===== config.mk =====
export PLATFORM = asap7
export DESIGN_NAME = eth_rx_stream_arbiter
export DESIGN_NICKNAME = d
export VERILOG_FILES = /design/src/rtl/eth_rx_stream_arbiter.sv
export SDC_FILE = /design/constraint.sdc
export NUM_CORES = 1
export LEC_CHECK = 0
export BUFFER_PORTS_ARGS = -buffer_cell BUFx4_ASAP7_75t_R
export CAP_MARGIN = 20
export CELL_PAD_IN_SITES_DETAIL_PLACEMENT = 1
export CELL_PAD_IN_SITES_GLOBAL_PLACEMENT = 1
export CORE_MARGIN = 1
export CORE_UTILIZATION = 37
export CORNER = BC
export CTS_BUF_LIST = BUFx8_ASAP7_75t_R
export DETAILED_ROUTE_END_ITERATION = 10
export HOLD_SLACK_MARGIN = 12.0
export PLACE_DENSITY = 0.87
export SYNTH_ARGS = -nofsm -noshare
export SYNTH_HDL_FRONTEND = slang
export SYNTH_SLANG_ARGS = --single-unit

===== constraint.sdc =====
# times in ps, capacitances in fF
create_clock -name aclk -period 361 [get_ports aclk]
set_clock_uncertainty 20 [all_clocks]
set_input_delay 18.05 -clock aclk [delete_from_list [all_inputs] [get_ports aclk]]
set_output_delay 18.05 -clock aclk [all_outputs]
set_load 2 [all_outputs]

===== src/rtl/eth_rx_stream_arbiter.sv =====
// Round-robin, frame-locked merge of N_PORTS AXI-Stream sources onto one registered output.
// Define ETH_RX_ARB_STAT_EN to add per-port 16-bit completed-frame counters on frame_cnt.
module eth_rx_stream_arbiter #(
  parameter int N_PORTS    = 4,
  parameter int DATA_WIDTH = 32
) (
  input  logic                            aclk,
  input  logic                            areset,
  input  logic [N_PORTS*DATA_WIDTH-1:0]   s_axis_tdata,
  input  logic [N_PORTS-1:0]              s_axis_tvalid,
  input  logic [N_PORTS-1:0]              s_axis_tlast,
  output logic [N_PORTS-1:0]              s_axis_tready,
  output logic [DATA_WIDTH-1:0]           m_axis_tdata,
  output logic                            m_axis_tvalid,
  output logic                            m_axis_tlast,
  input  logic                            m_axis_tready,
  output logic [$clog2(N_PORTS)-1:0]      grant_id,
  output logic                            busy
`ifdef ETH_RX_ARB_STAT_EN
  ,
  output logic [N_PORTS*16-1:0]           frame_cnt
`endif
);

  localparam int GW = $clog2(N_PORTS);

  typedef enum logic {IDLE, XFER} state_t;

  state_t                  state_reg, state_next;
  logic [GW-1:0]           grant_reg, grant_next;
  logic [GW-1:0]           last_grant_reg, last_grant_next;
  logic [DATA_WIDTH-1:0]   data_reg, data_next;
  logic                    valid_reg, valid_next;
  logic                    last_reg, last_next;
  logic [GW-1:0]           pick_idx, cand_idx;
  logic                    pick_valid;
  logic                    out_ready, accept;
  int                      cand;
  logic [DATA_WIDTH-1:0]   port_data [N_PORTS];

  generate
    for (genvar gi = 0; gi < N_PORTS; gi++) begin : g_slice
      assign port_data[gi] = s_axis_tdata[gi*DATA_WIDTH +: DATA_WIDTH];
    end
  endgenerate

  // Walk from the farthest candidate to the nearest so the port right after last_grant wins.
  always_comb begin
    pick_valid = 1'b0;
    pick_idx   = '0;
    cand       = 0;
    cand_idx   = '0;
    for (int k = N_PORTS; k >= 1; k--) begin
      cand = int'(last_grant_reg) + k;
      if (cand >= N_PORTS) cand = cand - N_PORTS;
      cand_idx = GW'(cand);
      if (s_axis_tvalid[cand_idx]) begin
        pick_valid = 1'b1;
        pick_idx   = cand_idx;
      end
    end
  end

  always_comb begin
    state_next      = state_reg;
    grant_next      = grant_reg;
    last_grant_next = last_grant_reg;
    data_next       = data_reg;
    valid_next      = valid_reg;
    last_next       = last_reg;
    s_axis_tready   = '0;
    out_ready       = !valid_reg || m_axis_tready;
    accept          = 1'b0;

    case (state_reg)
      IDLE: begin
        if (pick_valid) begin
          grant_next = pick_idx;
          state_next = XFER;
        end
      end
      XFER: begin
        s_axis_tready[grant_reg] = out_ready;
        accept = s_axis_tvalid[grant_reg] && out_ready;
        if (accept && s_axis_tlast[grant_reg]) begin
          last_grant_next = grant_reg;
          state_next      = IDLE;
        end
      end
      default: state_next = IDLE;
    endcase

    // Output register keeps draining in IDLE; it only loads from an accepted beat.
    if (accept) begin
      data_next  = port_data[grant_reg];
      last_next  = s_axis_tlast[grant_reg];
      valid_next = 1'b1;
    end else if (m_axis_tready) begin
      valid_next = 1'b0;
    end
  end

  always_ff @(posedge aclk) begin
    if (areset) begin
      state_reg      <= IDLE;
      grant_reg      <= '0;
      last_grant_reg <= GW'(N_PORTS - 1);
      data_reg       <= '0;
      valid_reg      <= 1'b0;
      last_reg       <= 1'b0;
    end else begin
      state_reg      <= state_next;
      grant_reg      <= grant_next;
      last_grant_reg <= last_grant_next;
      data_reg       <= data_next;
      valid_reg      <= valid_next;
      last_reg       <= last_next;
    end
  end

  assign m_axis_tdata  = data_reg;
  assign m_axis_tvalid = valid_reg;
  assign m_axis_tlast  = last_reg;
  assign grant_id      = grant_reg;
  assign busy          = (state_reg == XFER);

`ifdef ETH_RX_ARB_STAT_EN
  logic [15:0] cnt_reg [N_PORTS];

  generate
    for (genvar gi = 0; gi < N_PORTS; gi++) begin : g_stat
      always_ff @(posedge aclk) begin
        if (areset) begin
          cnt_reg[gi] <= '0;
        end else if (accept && s_axis_tlast[grant_reg] && (grant_reg == GW'(gi))) begin
          cnt_reg[gi] <= cnt_reg[gi] + 16'd1;
        end
      end
      assign frame_cnt[gi*16 +: 16] = cnt_reg[gi];
    end
  endgenerate
`endif

endmodule

# [Yosys cells after proc, flatten, opt, wreduce, memory -nomap -nowiden]
# Cells that the tools add are included.
[totals] reg_bits=39 word_cells=72 inputBits=139
[classes] order_cmp=11 n_reduce_logical=8 n_bitwise=3 addsub=8 n_mux=36
[ops] cell="$bmux W32 S2" count=1
[ops] cell="$mux W32" count=2
[ops] cell="$mux W1" count=16
[ops] cell="$mux W2" count=8
[ops] cell="$lt A2 B3 Y1 const B" count=5
[ops] cell="$bmux W1 S2" count=6
[ops] cell="$ge A3 B3 Y1 const B" count=4
[ops] cell="$sub A2 B1 Y2 const B" count=4
[ops] cell="$add A2 B2 Y3 const B" count=2
[ops] cell="$add A2 B3 Y4 const B" count=1
[ops] cell="$and A4 B4 Y4" count=1
[ops] cell="$ge A4 B3 Y1 const B" count=1
[ops] cell="$mux W4" count=1
[ops] cell="$reduce_and A2 Y1" count=2
[ops] cell="$add A2 B1 Y3 const B" count=1
[ops] cell="$logic_and A1 B1 Y1" count=3
[ops] cell="$not A2 Y3" count=1
[ops] cell="$demux W1 S2" count=1
[ops] cell="$ge A2 B1 Y1 const B" count=1
[ops] cell="$pmux W1 S2" count=1
[ops] cell="$reduce_bool A2 Y1" count=1
[ops] cell="$logic_not A1 Y1" count=1
[ops] cell="$logic_or A1 B1 Y1" count=1
[ops] cell="$not A1 Y1" count=1

# [Logic depth before layout (Yosys ltp)]
# Gate-level depths: netlist of run 1.
[logic_depth] depth_word=11 ltp_mapped=7 depth_no_buf=5

# [Worst setup path before layout of run 1]
# No wires, ideal clock.
[synth_path] path_type="reg-to-reg" startpoint="register grant_reg[1] (netlist: grant_id[1])" endpoint="register data_reg[0] (netlist: m_axis_tdata[0])" path_buffers=2 required_time_ps=325.8 slack_ps=152.2 stages_incl_launch_ff=8 setup_ps=15.2 t_arrival_ps=173.6 cell_sequence="DFFHQNx1 -> INVx2 -> OA211x2 -> OR3x1 -> BUFx6f -> BUFx12f -> NAND2x1 -> OA211x2"
[synth_between] elab_chain_len=4 elab_cells_between_ends=8 classes_between="6 x mux; 1 x bitwise; 1 x reduce/logical"
[synth_lines] element="start, declared" line="30" text="logic [GW-1:0] grant_reg, grant_next;"
[synth_lines] element="start signal, assigned" line="113" text="grant_reg <= grant_next;"
[synth_lines] element="$bmux W1 S2 or $not A2 Y3 (tied branches)" line="84, 95"
[synth_lines] element="$mux W1 (implied by the code) or $bmux W32 S2 (tied branches)" line="84, 95"
[synth_lines] element="$logic_and A1 B1 Y1 or $mux W32 (tied branches)" line="84, 95"
[synth_lines] element="$mux W1 or $mux W32 (tied branches)" line="75, 95"
[synth_lines] element="end signal, assigned" line="115" text="data_reg <= data_next;"
[synth_lines] element="end, declared" line="32" text="logic [DATA_WIDTH-1:0] data_reg, data_next;"
# Several ways; a longest one is shown, not always the timed one. The select of a mux whose other input is x is not followed.
# A chain may end at the register's enable or synchronous reset.

# [Final worst setup path of run 1]
[layout_path] startpoint="register grant_reg[1] (netlist: grant_id[1])" endpoint="register data_reg[25] (netlist: m_axis_tdata[25])"
# The elaborated chain is that of the path after synthesis.

==> flow_summary.toml, run 1 <==
[clock_network]
clockRootBuffer = "BUFx8"
cts_setup_buffers = 0
cts.sinks = 39
htree_levels = 2
insertion_delay_ps = 36
cts_buffers = 5
cts_tree = "built"
ctsHoldBuffers = 13
clkTransAtPathRegs_ps = 12
cts.repair.resized = 0
clock_path_buffers = 2

[placement]
dpl_cell_area_um2 = 63.5
place.detailed.hpwl_mm = 1.05
place_congestion = 0.533
io_buffers = 179

[route]
vias = 4224
wirelength_mm = 1.30
dr_wl_m4_um = 116
maxUsedRoutingLayer = "M5"
first_iter_violations = 81
drt-m2-wl_um = 461
drt_first_pass_iters = 2
viasPerCell = 6.27
wl_m3_um = 623
routedWlPerCell_um = 1.93
drc_errors = 0
final_antenna_net_count = 0

[sta]
fin_crit_sh = 0.793
maxSlewHeadroom = 0.559
rsz0062_at_grt = "no"
slew_violations = 0
timing.fmax_mhz = 3490
fin_tns_setup_ps = 0
tightest_slew_ps = 141
timing.hold.ws_ps = 13.6
min_period_ps = 286
hold_violations = 0
setup_violations = 0

[grt]
grt_pass1_vias = 4495
grt_pass1_wl_mm = 2.05
grt_start_max_net_pins = 49
grt.overflow.total = 0
track_usage = 0.0929

[synth]
synth_cells = 423
synth_fp_nets = 562
synth-seq-cells = 39
yosys_warnings = 1
syn_avg_cell_area_um2 = 0.107
ys_types = 24
ys_seq_area_frac = 0.252
syn_area_um2 = 45.2

[floorplan]
num_rows = 40
chipWidth_um = 13.1
core_area_um2 = 119
start_util = 0.380
die_area_um2 = 170
die_y_um = 13.1
ios = 180

[layout]
drive_gt1_frac = 0.646
diodes = 0
area_growth_pct = 44.9
nets = 732
nFillCells = 957
finish.instance_area_um2 = 65.4
final_cell_mix = "BUFx4, AND2x2, AO21x1"
final_util = 0.550
final_common_cell = "BUFx4"
largest_reg_flops = 32

[worst_hold_path]
worstHoldEndpoint = "last_grant_reg[1]$_SDFFE_PP1P_"
min_path_cells = 4
worstHoldStart = "areset"
min_path_type = "in2reg"

[setup_path]
criticalPathCategory = "reg2reg"
r2r-start = "grant_id[1]$_SDFFE_PP0P_"
worstPathMaxFanout = 24
crit_path_end_kind = "flip-flop"
reg2reg_to = "m_axis_tdata[25]$_SDFFE_PP0P_"
rrSetupSlack_ps = 75
arrival_ps = 295
critical_path_required_ps = 370
cp-start-kind = "flip-flop"
worst-r2r-cell-count = 5

[power]
ir_worst_vdd_mv = 5.17
powerDensity_nw_per_um2 = 10800
p_total_uw = 704
leakage_uw = 0.0458

[flow_run]
maxCapViolations = 0

[outcome]
run_status = "completed"
[layer usage]
layer	GRT usage	up-vias
M1	-	1737
M2	0.180	2144
M3	0.194	238
M4	0.0364	105
M5	0.0433	0
M6	0	0
M7	0	-
[report_power, final]
group | switching, uW | leakage (uW) | internal [uW] | total [uW]
registers | 25.0 | 0.00629 | 201 | 226
clock network | 56.2 | 0.000826 | 64.9 | 121
logic | 133 | 0.0387 | 224 | 357
total | 214 | 0.0458 | 490 | 704
[final cells by class]
class / count / area, um2 / share of cell area
multi-input cells: 302 / 28.7 / 0.439
repair buffers: 199 / 19.9 / 0.305
flip-flops and latches: 39 / 11.4 / 0.174
well taps: 80 / 2.33 / 0.0356
inverters: 46 / 2.04 / 0.0312
clock buffers: 5 / 0.875 / 0.0134
clock inverters: 3 / 0.146 / 0.00223
[worst max-delay path by stage]
stage                               endpoint  slack [ps]  cells after the start                      from
3_5_place_dp   m_axis_tdata[14]$_SDFFE_PP0P_          70                      5  grant_id[1]$_SDFFE_PP0P_
4_1_cts        m_axis_tdata[14]$_SDFFE_PP0P_          74                      5  grant_id[1]$_SDFFE_PP0P_
3_3_place_gp   m_axis_tdata[14]$_SDFFE_PP0P_          75                      5  grant_id[1]$_SDFFE_PP0P_
2_1_floorplan   m_axis_tdata[0]$_SDFFE_PP0P_         152                      7  grant_id[1]$_SDFFE_PP0P_
5_1_grt        m_axis_tdata[24]$_SDFFE_PP0P_          67                      5  grant_id[1]$_SDFFE_PP0P_
6_report       m_axis_tdata[25]$_SDFFE_PP0P_          75                      5  grant_id[1]$_SDFFE_PP0P_
[synth_stat cells]
library cell  count  area [um2]
OR4x1             3       0.306
OR5x1             1       0.117
INVx1            45        1.97
OR3x1             3       0.262
AOI211x1          1       0.175
AND2x2           65        5.69
BUFx12f           1       0.262
AO32x1            1       0.117
AOI221x1          2       0.408
OAI21x1           1       0.117
DFFHQNx1         39        11.4
AO21x1           64        5.60
AND3x1            7       0.612
OA21x2           33        3.37
AOI21x1           3       0.350
INVx2             1      0.0583
OA31x2            1       0.219
NAND2x1          41        3.59
BUFx2            25        1.82
AO21x2            2       0.204
BUFx3             8       0.700
BUFx6f            2       0.292
OR2x2            36        3.15
OA211x2          38        4.43
[worst max-delay path, stage by stage (launching register included)]
cell	delay, ps
DFFHQNx1	73
OA211x2	53
OR3x2	51
BUFx6f	35
NAND2x1	12
OA211x2	20
[through the flow]
step                      setup WS [ps]  cells
after floorplan                     152    423
after global placement             75.0    653
after detailed placement           70.1    653
after CTS                          74.4    674
after global routing               67.1    674
final                              74.8    674
[cell families (layout without fill, tap and decap cells)]
family | count (synthesis) | after routing | synth area share
AO/OA/AOI/OAI | 146 | 146 | 0.332
buffers and inverters | 82 | 253 | 0.113
flip-flops | 39 | 39 | 0.252
AND/OR/NAND/NOR | 156 | 156 | 0.304
(Power assumes the default switching activity.)
==> run 2: changes to the inputs <==
CORE_UTILIZATION = 35   (was 37)
PLACE_DENSITY = 0.83   (was 0.87)
clock period = 295 ps   (was 361 ps; I/O delays follow)
==> run 2 against run 1 <==
Critical path depth is 1 higher. Power is 27% higher. Hold slack worse by 1.3 ps. Register-to-register slack worse by 32 ps. Via count is 2.8% higher. Die area is 4.8% higher. Clock-buffer cell count is 1 higher. Setup slack worse by 32 ps. Critical endpoint is now m_axis_tdata[21]$_SDFFE_PP0P_. Combinational power is 26% higher. Sequential power is 21% higher. Largest power group unchanged.
==> flow_summary.toml, run 2 (same netlist as run 1, synthesis figures left out) <==
[sta]
hold_violations = 0
fin_ws_ps = 42.8
timing.hold.ws_ps = 12.3
min_period_ps = 252
tightest_slew_ps = 133
fin_crit_sh = 0.855
fin_tns_setup_ps = 0
maxSlewHeadroom = 0.585
slew_violations = 0
rsz0062_at_grt = "no"
timing.fmax_mhz = 3970
setup_violations = 0

[route]
viasPerCell = 6.17
vias = 4343
final_antenna_net_count = 0
drt_first_pass_iters = 3
wirelength_mm = 1.34
routedWlPerCell_um = 1.91
first_iter_violations = 111
drc_errors = 0

[setup_path]
r2r-start = "grant_id[0]$_SDFFE_PP0P_"
cp-start-kind = "flip-flop"
rrSetupSlack_ps = 43
worstPathMaxFanout = 23
crit_slowest_cell = "DFFHQNx2"
cp_top_family = "simple AND/OR/NAND/NOR gates"
worst-path-buf-inv = 1
crit_path_end_kind = "flip-flop"
arrival_ps = 261
critical_path_required_ps = 303
reg2reg_to = "m_axis_tdata[21]$_SDFFE_PP0P_"
crit_chain = "NAND2x1, OA211x2, OR3x2, BUFx3, NAND2x1, OA211x2"
slowest_delay_ps = 66
criticalPathCategory = "reg2reg"
worst-r2r-cell-count = 6
cp.depth = 6

[clock_network]
clockRootBuffer = "BUFx8"
cts_tree = "built"
insertion_delay_ps = 36
cts.sinks = 39
clock_path_buffers = 2
clkTransAtPathRegs_ps = 13
htree_levels = 2
cts.repair.resized = 0
cts_buffers = 5

[floorplan]
die_area_um2 = 179
core_area_um2 = 125
num_rows = 41
chipWidth_um = 13.4
die_y_um = 13.4
start_util = 0.362
ios = 180

[grt]
grt.overflow.total = 0
grt_pass1_vias = 4564
track_usage = 0.0922
grt_start_max_net_pins = 38
grt_pass1_wl_mm = 2.13

[power]
ir_worst_vdd_mv = 7.85
powerDensity_nw_per_um2 = 13100
leakage_uw = 0.0475

[layout]
final_cell_mix = "BUFx4, AND2x2, AO21x1"
largest_reg_flops = 32
finalNonFillerCells = 704
diodes = 0
area_growth_pct = 50.1
nets = 760
final_common_cell = "BUFx4"
drive_gt1_frac = 0.666

[placement]
place_inst = 660
place.detailed.hpwl_mm = 1.08
io_buffers = 179
place_ws_ps = 39.5
place_congestion = 0.535

[worst_hold_path]
min_path_cells = 4
min_path_type = "in2reg"
worstHoldEndpoint = "m_axis_tdata[2]$_SDFFE_PP0P_"
worstHoldStart = "s_axis_tdata[34]"

[flow_run]
maxCapViolations = 0

[outcome]
run_status = "completed"
run 2: power by group:
part	leakage, uW	internal, uW	switching (uW)	total (uW)
Combinational	0.0402	283	169	451
Sequential	0.00629	246	26.6	273
Clock	0.000995	94.7	72.2	167
Total	0.0475	623	268	891
run 2: metrics by stage:
stage / total power [uW] / util / area [um2]
4_1_cts: 896 / 0.542 / 67.8
6_report: 891 / 0.543 / 67.8
3_5_place_dp: 721 / 0.513 / 64.0
2_1_floorplan: 587 / - / 45.2
3_3_place_gp: 714 / 0.513 / 64.0
5_1_grt: 921 / 0.543 / 67.8
run 2: area by class of cell:
class | count | area (um2)
timing repair buffer | 227 | 22.1
inverter | 46 | 2.04
sequential | 39 | 11.4
multi-input combinational | 302 | 28.7
clock buffer | 6 | 1.05
fill | 976 | 57.1
clock inverter | 2 | 0.131
tap | 82 | 2.39
run 2: metal layers:
metal  share of wire  GRT usage  routed length [um]  up-vias
M2              0.35      0.174                 464     2192
M6                 0          0                   0        0
M7                 0          0                   0        -
M1                 -          -                   -     1793
M3              0.47      0.187                 630      254
M4             0.083     0.0351                 112      104
M5              0.10     0.0568                 134        0
run 2: repair_timing:
item / 4_1_cts / 5_1_grt
endpoints found under the hold margin: 29 / 1
hold buffers: 35 / 1
setup buffers: 0 / 0
run 2: how the worst max path moves through the flow:
stage	start	endpoint	slack [ps]
after floorplan	grant_id[1]$_SDFFE_PP0P_	m_axis_tdata[0]$_SDFFE_PP0P_	86
after global placement	grant_id[0]$_SDFFE_PP0P_	m_axis_tdata[18]$_SDFFE_PP0P_	44
after detailed placement	grant_id[0]$_SDFFE_PP0P_	m_axis_tdata[19]$_SDFFE_PP0P_	40
after CTS	grant_id[1]$_SDFFE_PP0P_	last_grant_reg[0]$_SDFFE_PP1P_	43
after global routing	grant_id[1]$_SDFFE_PP0P_	last_grant_reg[0]$_SDFFE_PP1P_	35
final	grant_id[0]$_SDFFE_PP0P_	m_axis_tdata[21]$_SDFFE_PP0P_	43
run 2: worst register-to-register path: cells and delay by family, from the launching register on:
| kind | cells | stage delay (ps) |
|---|---|---|
| AO/OA/AOI/OAI | 2 | 48 |
| AND/OR/NAND/NOR | 3 | 71 |
| buffers and inverters | 1 | 39 |
| flip-flops | 1 | 66 |
==> run 3: changes to the inputs <==
CORE_UTILIZATION = 34   (was 35)
CTS_BUF_LIST = BUFx16f_ASAP7_75t_R   (was BUFx8_ASAP7_75t_R)
PLACE_DENSITY = 0.81   (was 0.83)
clock period = 265 ps   (was 295 ps; I/O delays follow)
==> run 3 against run 2 <==
First-iteration DRC count decreased by 36%. Highest routed layer unchanged. Non-clock buffer count down 27. Sequential share of layout area grew 0.36 points. Utilization is 3.1 points lower. Largest power group unchanged. Fmax is 6.0% higher. Register-to-register slack lost 16 ps. Global-route usage decreased by 0.35 points. Sequential power rose by 11%. Flip-flop and latch count did not move. Via count shrank 3.8%.
==> flow_summary.toml, run 3 (same netlist as run 1, synthesis figures left out) <==
[outcome]
run_status = "completed"

[setup_path]
rrSetupSlack_ps = 27
worstPathMaxFanout = 27
criticalPathCategory = "reg2reg"
arrival_ps = 239
crit_path_end_kind = "flip-flop"
worst-r2r-cell-count = 6
cp-start-kind = "flip-flop"
critical_path_required_ps = 266

[sta]
maxSlewHeadroom = 0.587
hold_violations = 0
slew_violations = 0
timing.hold.ws_ps = 14.2
timing.fmax_mhz = 4200
setup_violations = 0
fin_crit_sh = 0.898
min_period_ps = 238
fin_tns_setup_ps = 0
tightest_slew_ps = 132
rsz0062_at_grt = "no"

[clock_network]
cts_buffers = 5
cts_setup_buffers = 0
clockRootBuffer = "BUFx16f"
cts.sinks = 39
clock_path_buffers = 2
ctsHoldBuffers = 11
insertion_delay_ps = 32
cts.repair.resized = 0
clkTransAtPathRegs_ps = 9
cts_tree = "built"
htree_levels = 2

[placement]
place.detailed.hpwl_mm = 1.04
io_buffers = 179
place_congestion = 0.553

[floorplan]
num_rows = 42
die_y_um = 13.5
ios = 180
die_area_um2 = 183
core_area_um2 = 130
start_util = 0.348
chipWidth_um = 13.5

[power]
ir_worst_vdd_mv = 4.56
internal_power_uw = 755
powerDensity_nw_per_um2 = 16000
clockPowerShare = 0.251
leakage_uw = 0.0468
p_sw_frac = 0.287
p_seq_frac = 0.287
switching_power_uw = 304
p_comb_frac = 0.462

[layout]
area_growth_pct = 47.0
diodes = 0
final_common_cell = "BUFx4"
drive_gt1_frac = 0.647
final_cell_mix = "BUFx4, AND2x2, AO21x1"
nets = 733
nFillCells = 972
largest_reg_flops = 32

[grt]
grt_pass1_wl_mm = 2.08
grt.overflow.total = 0
grt_start_max_net_pins = 40
track_usage = 0.0886
grt_pass1_vias = 4517

[route]
vias = 4179
wirelength_mm = 1.29
drc_errors = 0
routedWlPerCell_um = 1.90
final_antenna_net_count = 0
viasPerCell = 6.15
drt_first_pass_iters = 3
first_iter_violations = 71

[worst_hold_path]
min_path_cells = 4
min_path_type = "in2reg"

[flow_run]
maxCapViolations = 0
run 3: changes by cell type in the layout (fill, tap and decap cells not counted):
| cell | change |
|---|---|
| BUFx6f | -1 |
| BUFx2 | -25 |
| INVx3 | -1 |
| BUFx3 | -1 |
| INVx1 | +2 |
| BUFx16f | +5 |
| BUFx8 | -6 |
run 3: per-stage QoR:
step / worst slack, ps / instances / total power, uW / cell area, um2 / util
after floorplan: 56.2 / 423 / 653 / 45.2 / -
after global placement: 31.3 / 660 / 792 / 63.9 / 0.492
after detailed placement: 28.1 / 660 / 797 / 63.9 / 0.492
after CTS: 30.7 / 679 / 1070 / 66.4 / 0.512
after global routing: 19.7 / 679 / 1100 / 66.4 / 0.512
final: 27.2 / 679 / 1060 / 66.4 / 0.512
run 3: worst paths after layout:
check                                                      to                 startpoint
worst max-delay path            m_axis_tdata[28]$_SDFFE_PP0P_   grant_id[0]$_SDFFE_PP0P_
worst min-delay path                 grant_id[0]$_SDFFE_PP0P_           s_axis_tvalid[0]
worst max register to register  m_axis_tdata[28]$_SDFFE_PP0P_   grant_id[0]$_SDFFE_PP0P_
worst min register to register      m_axis_tlast$_SDFFE_PP0P_  m_axis_tlast$_SDFFE_PP0P_
run 3: cell type report:
| class | instances | area (um2) | share of cell area |
|---|---|---|---|
| inverters | 46 | 2.04 | 0.0307 |
| clock inverters | 3 | 0.146 | 0.00220 |
| well taps | 84 | 2.45 | 0.0369 |
| repair buffers | 200 | 20.1 | 0.302 |
| multi-input cells | 302 | 28.7 | 0.432 |
| flip-flops and latches | 39 | 11.4 | 0.171 |
| clock buffers | 5 | 1.60 | 0.0241 |
run 3: worst max-delay path: stages, from the launching register on:
cell	delay, ps
DFFHQNx2	65
NAND2x1	9
OA211x2	28
OR3x2	27
BUFx3	30
NAND2x1	15
OA211x2	21
run 3: power groups by stage:
stage | Clock [uW] | Sequential [uW] | Combinational, uW
4_1_cts | 268 | 305 | 493
5_1_grt | 277 | 306 | 513
6_report | 266 | 304 | 490
3_3_place_gp | 0 | 309 | 483
3_5_place_dp | 0 | 310 | 487
2_1_floorplan | 0 | 301 | 353
run 3: layer usage:
layer  global-route usage  wire length, um  up-vias
M6                      0                0        0
M7                      0                0        -
M3                  0.178              594      236
M2                  0.177              484     2094
M4                 0.0333               98      110
M1                      -                -     1739
M5                 0.0457              112        0
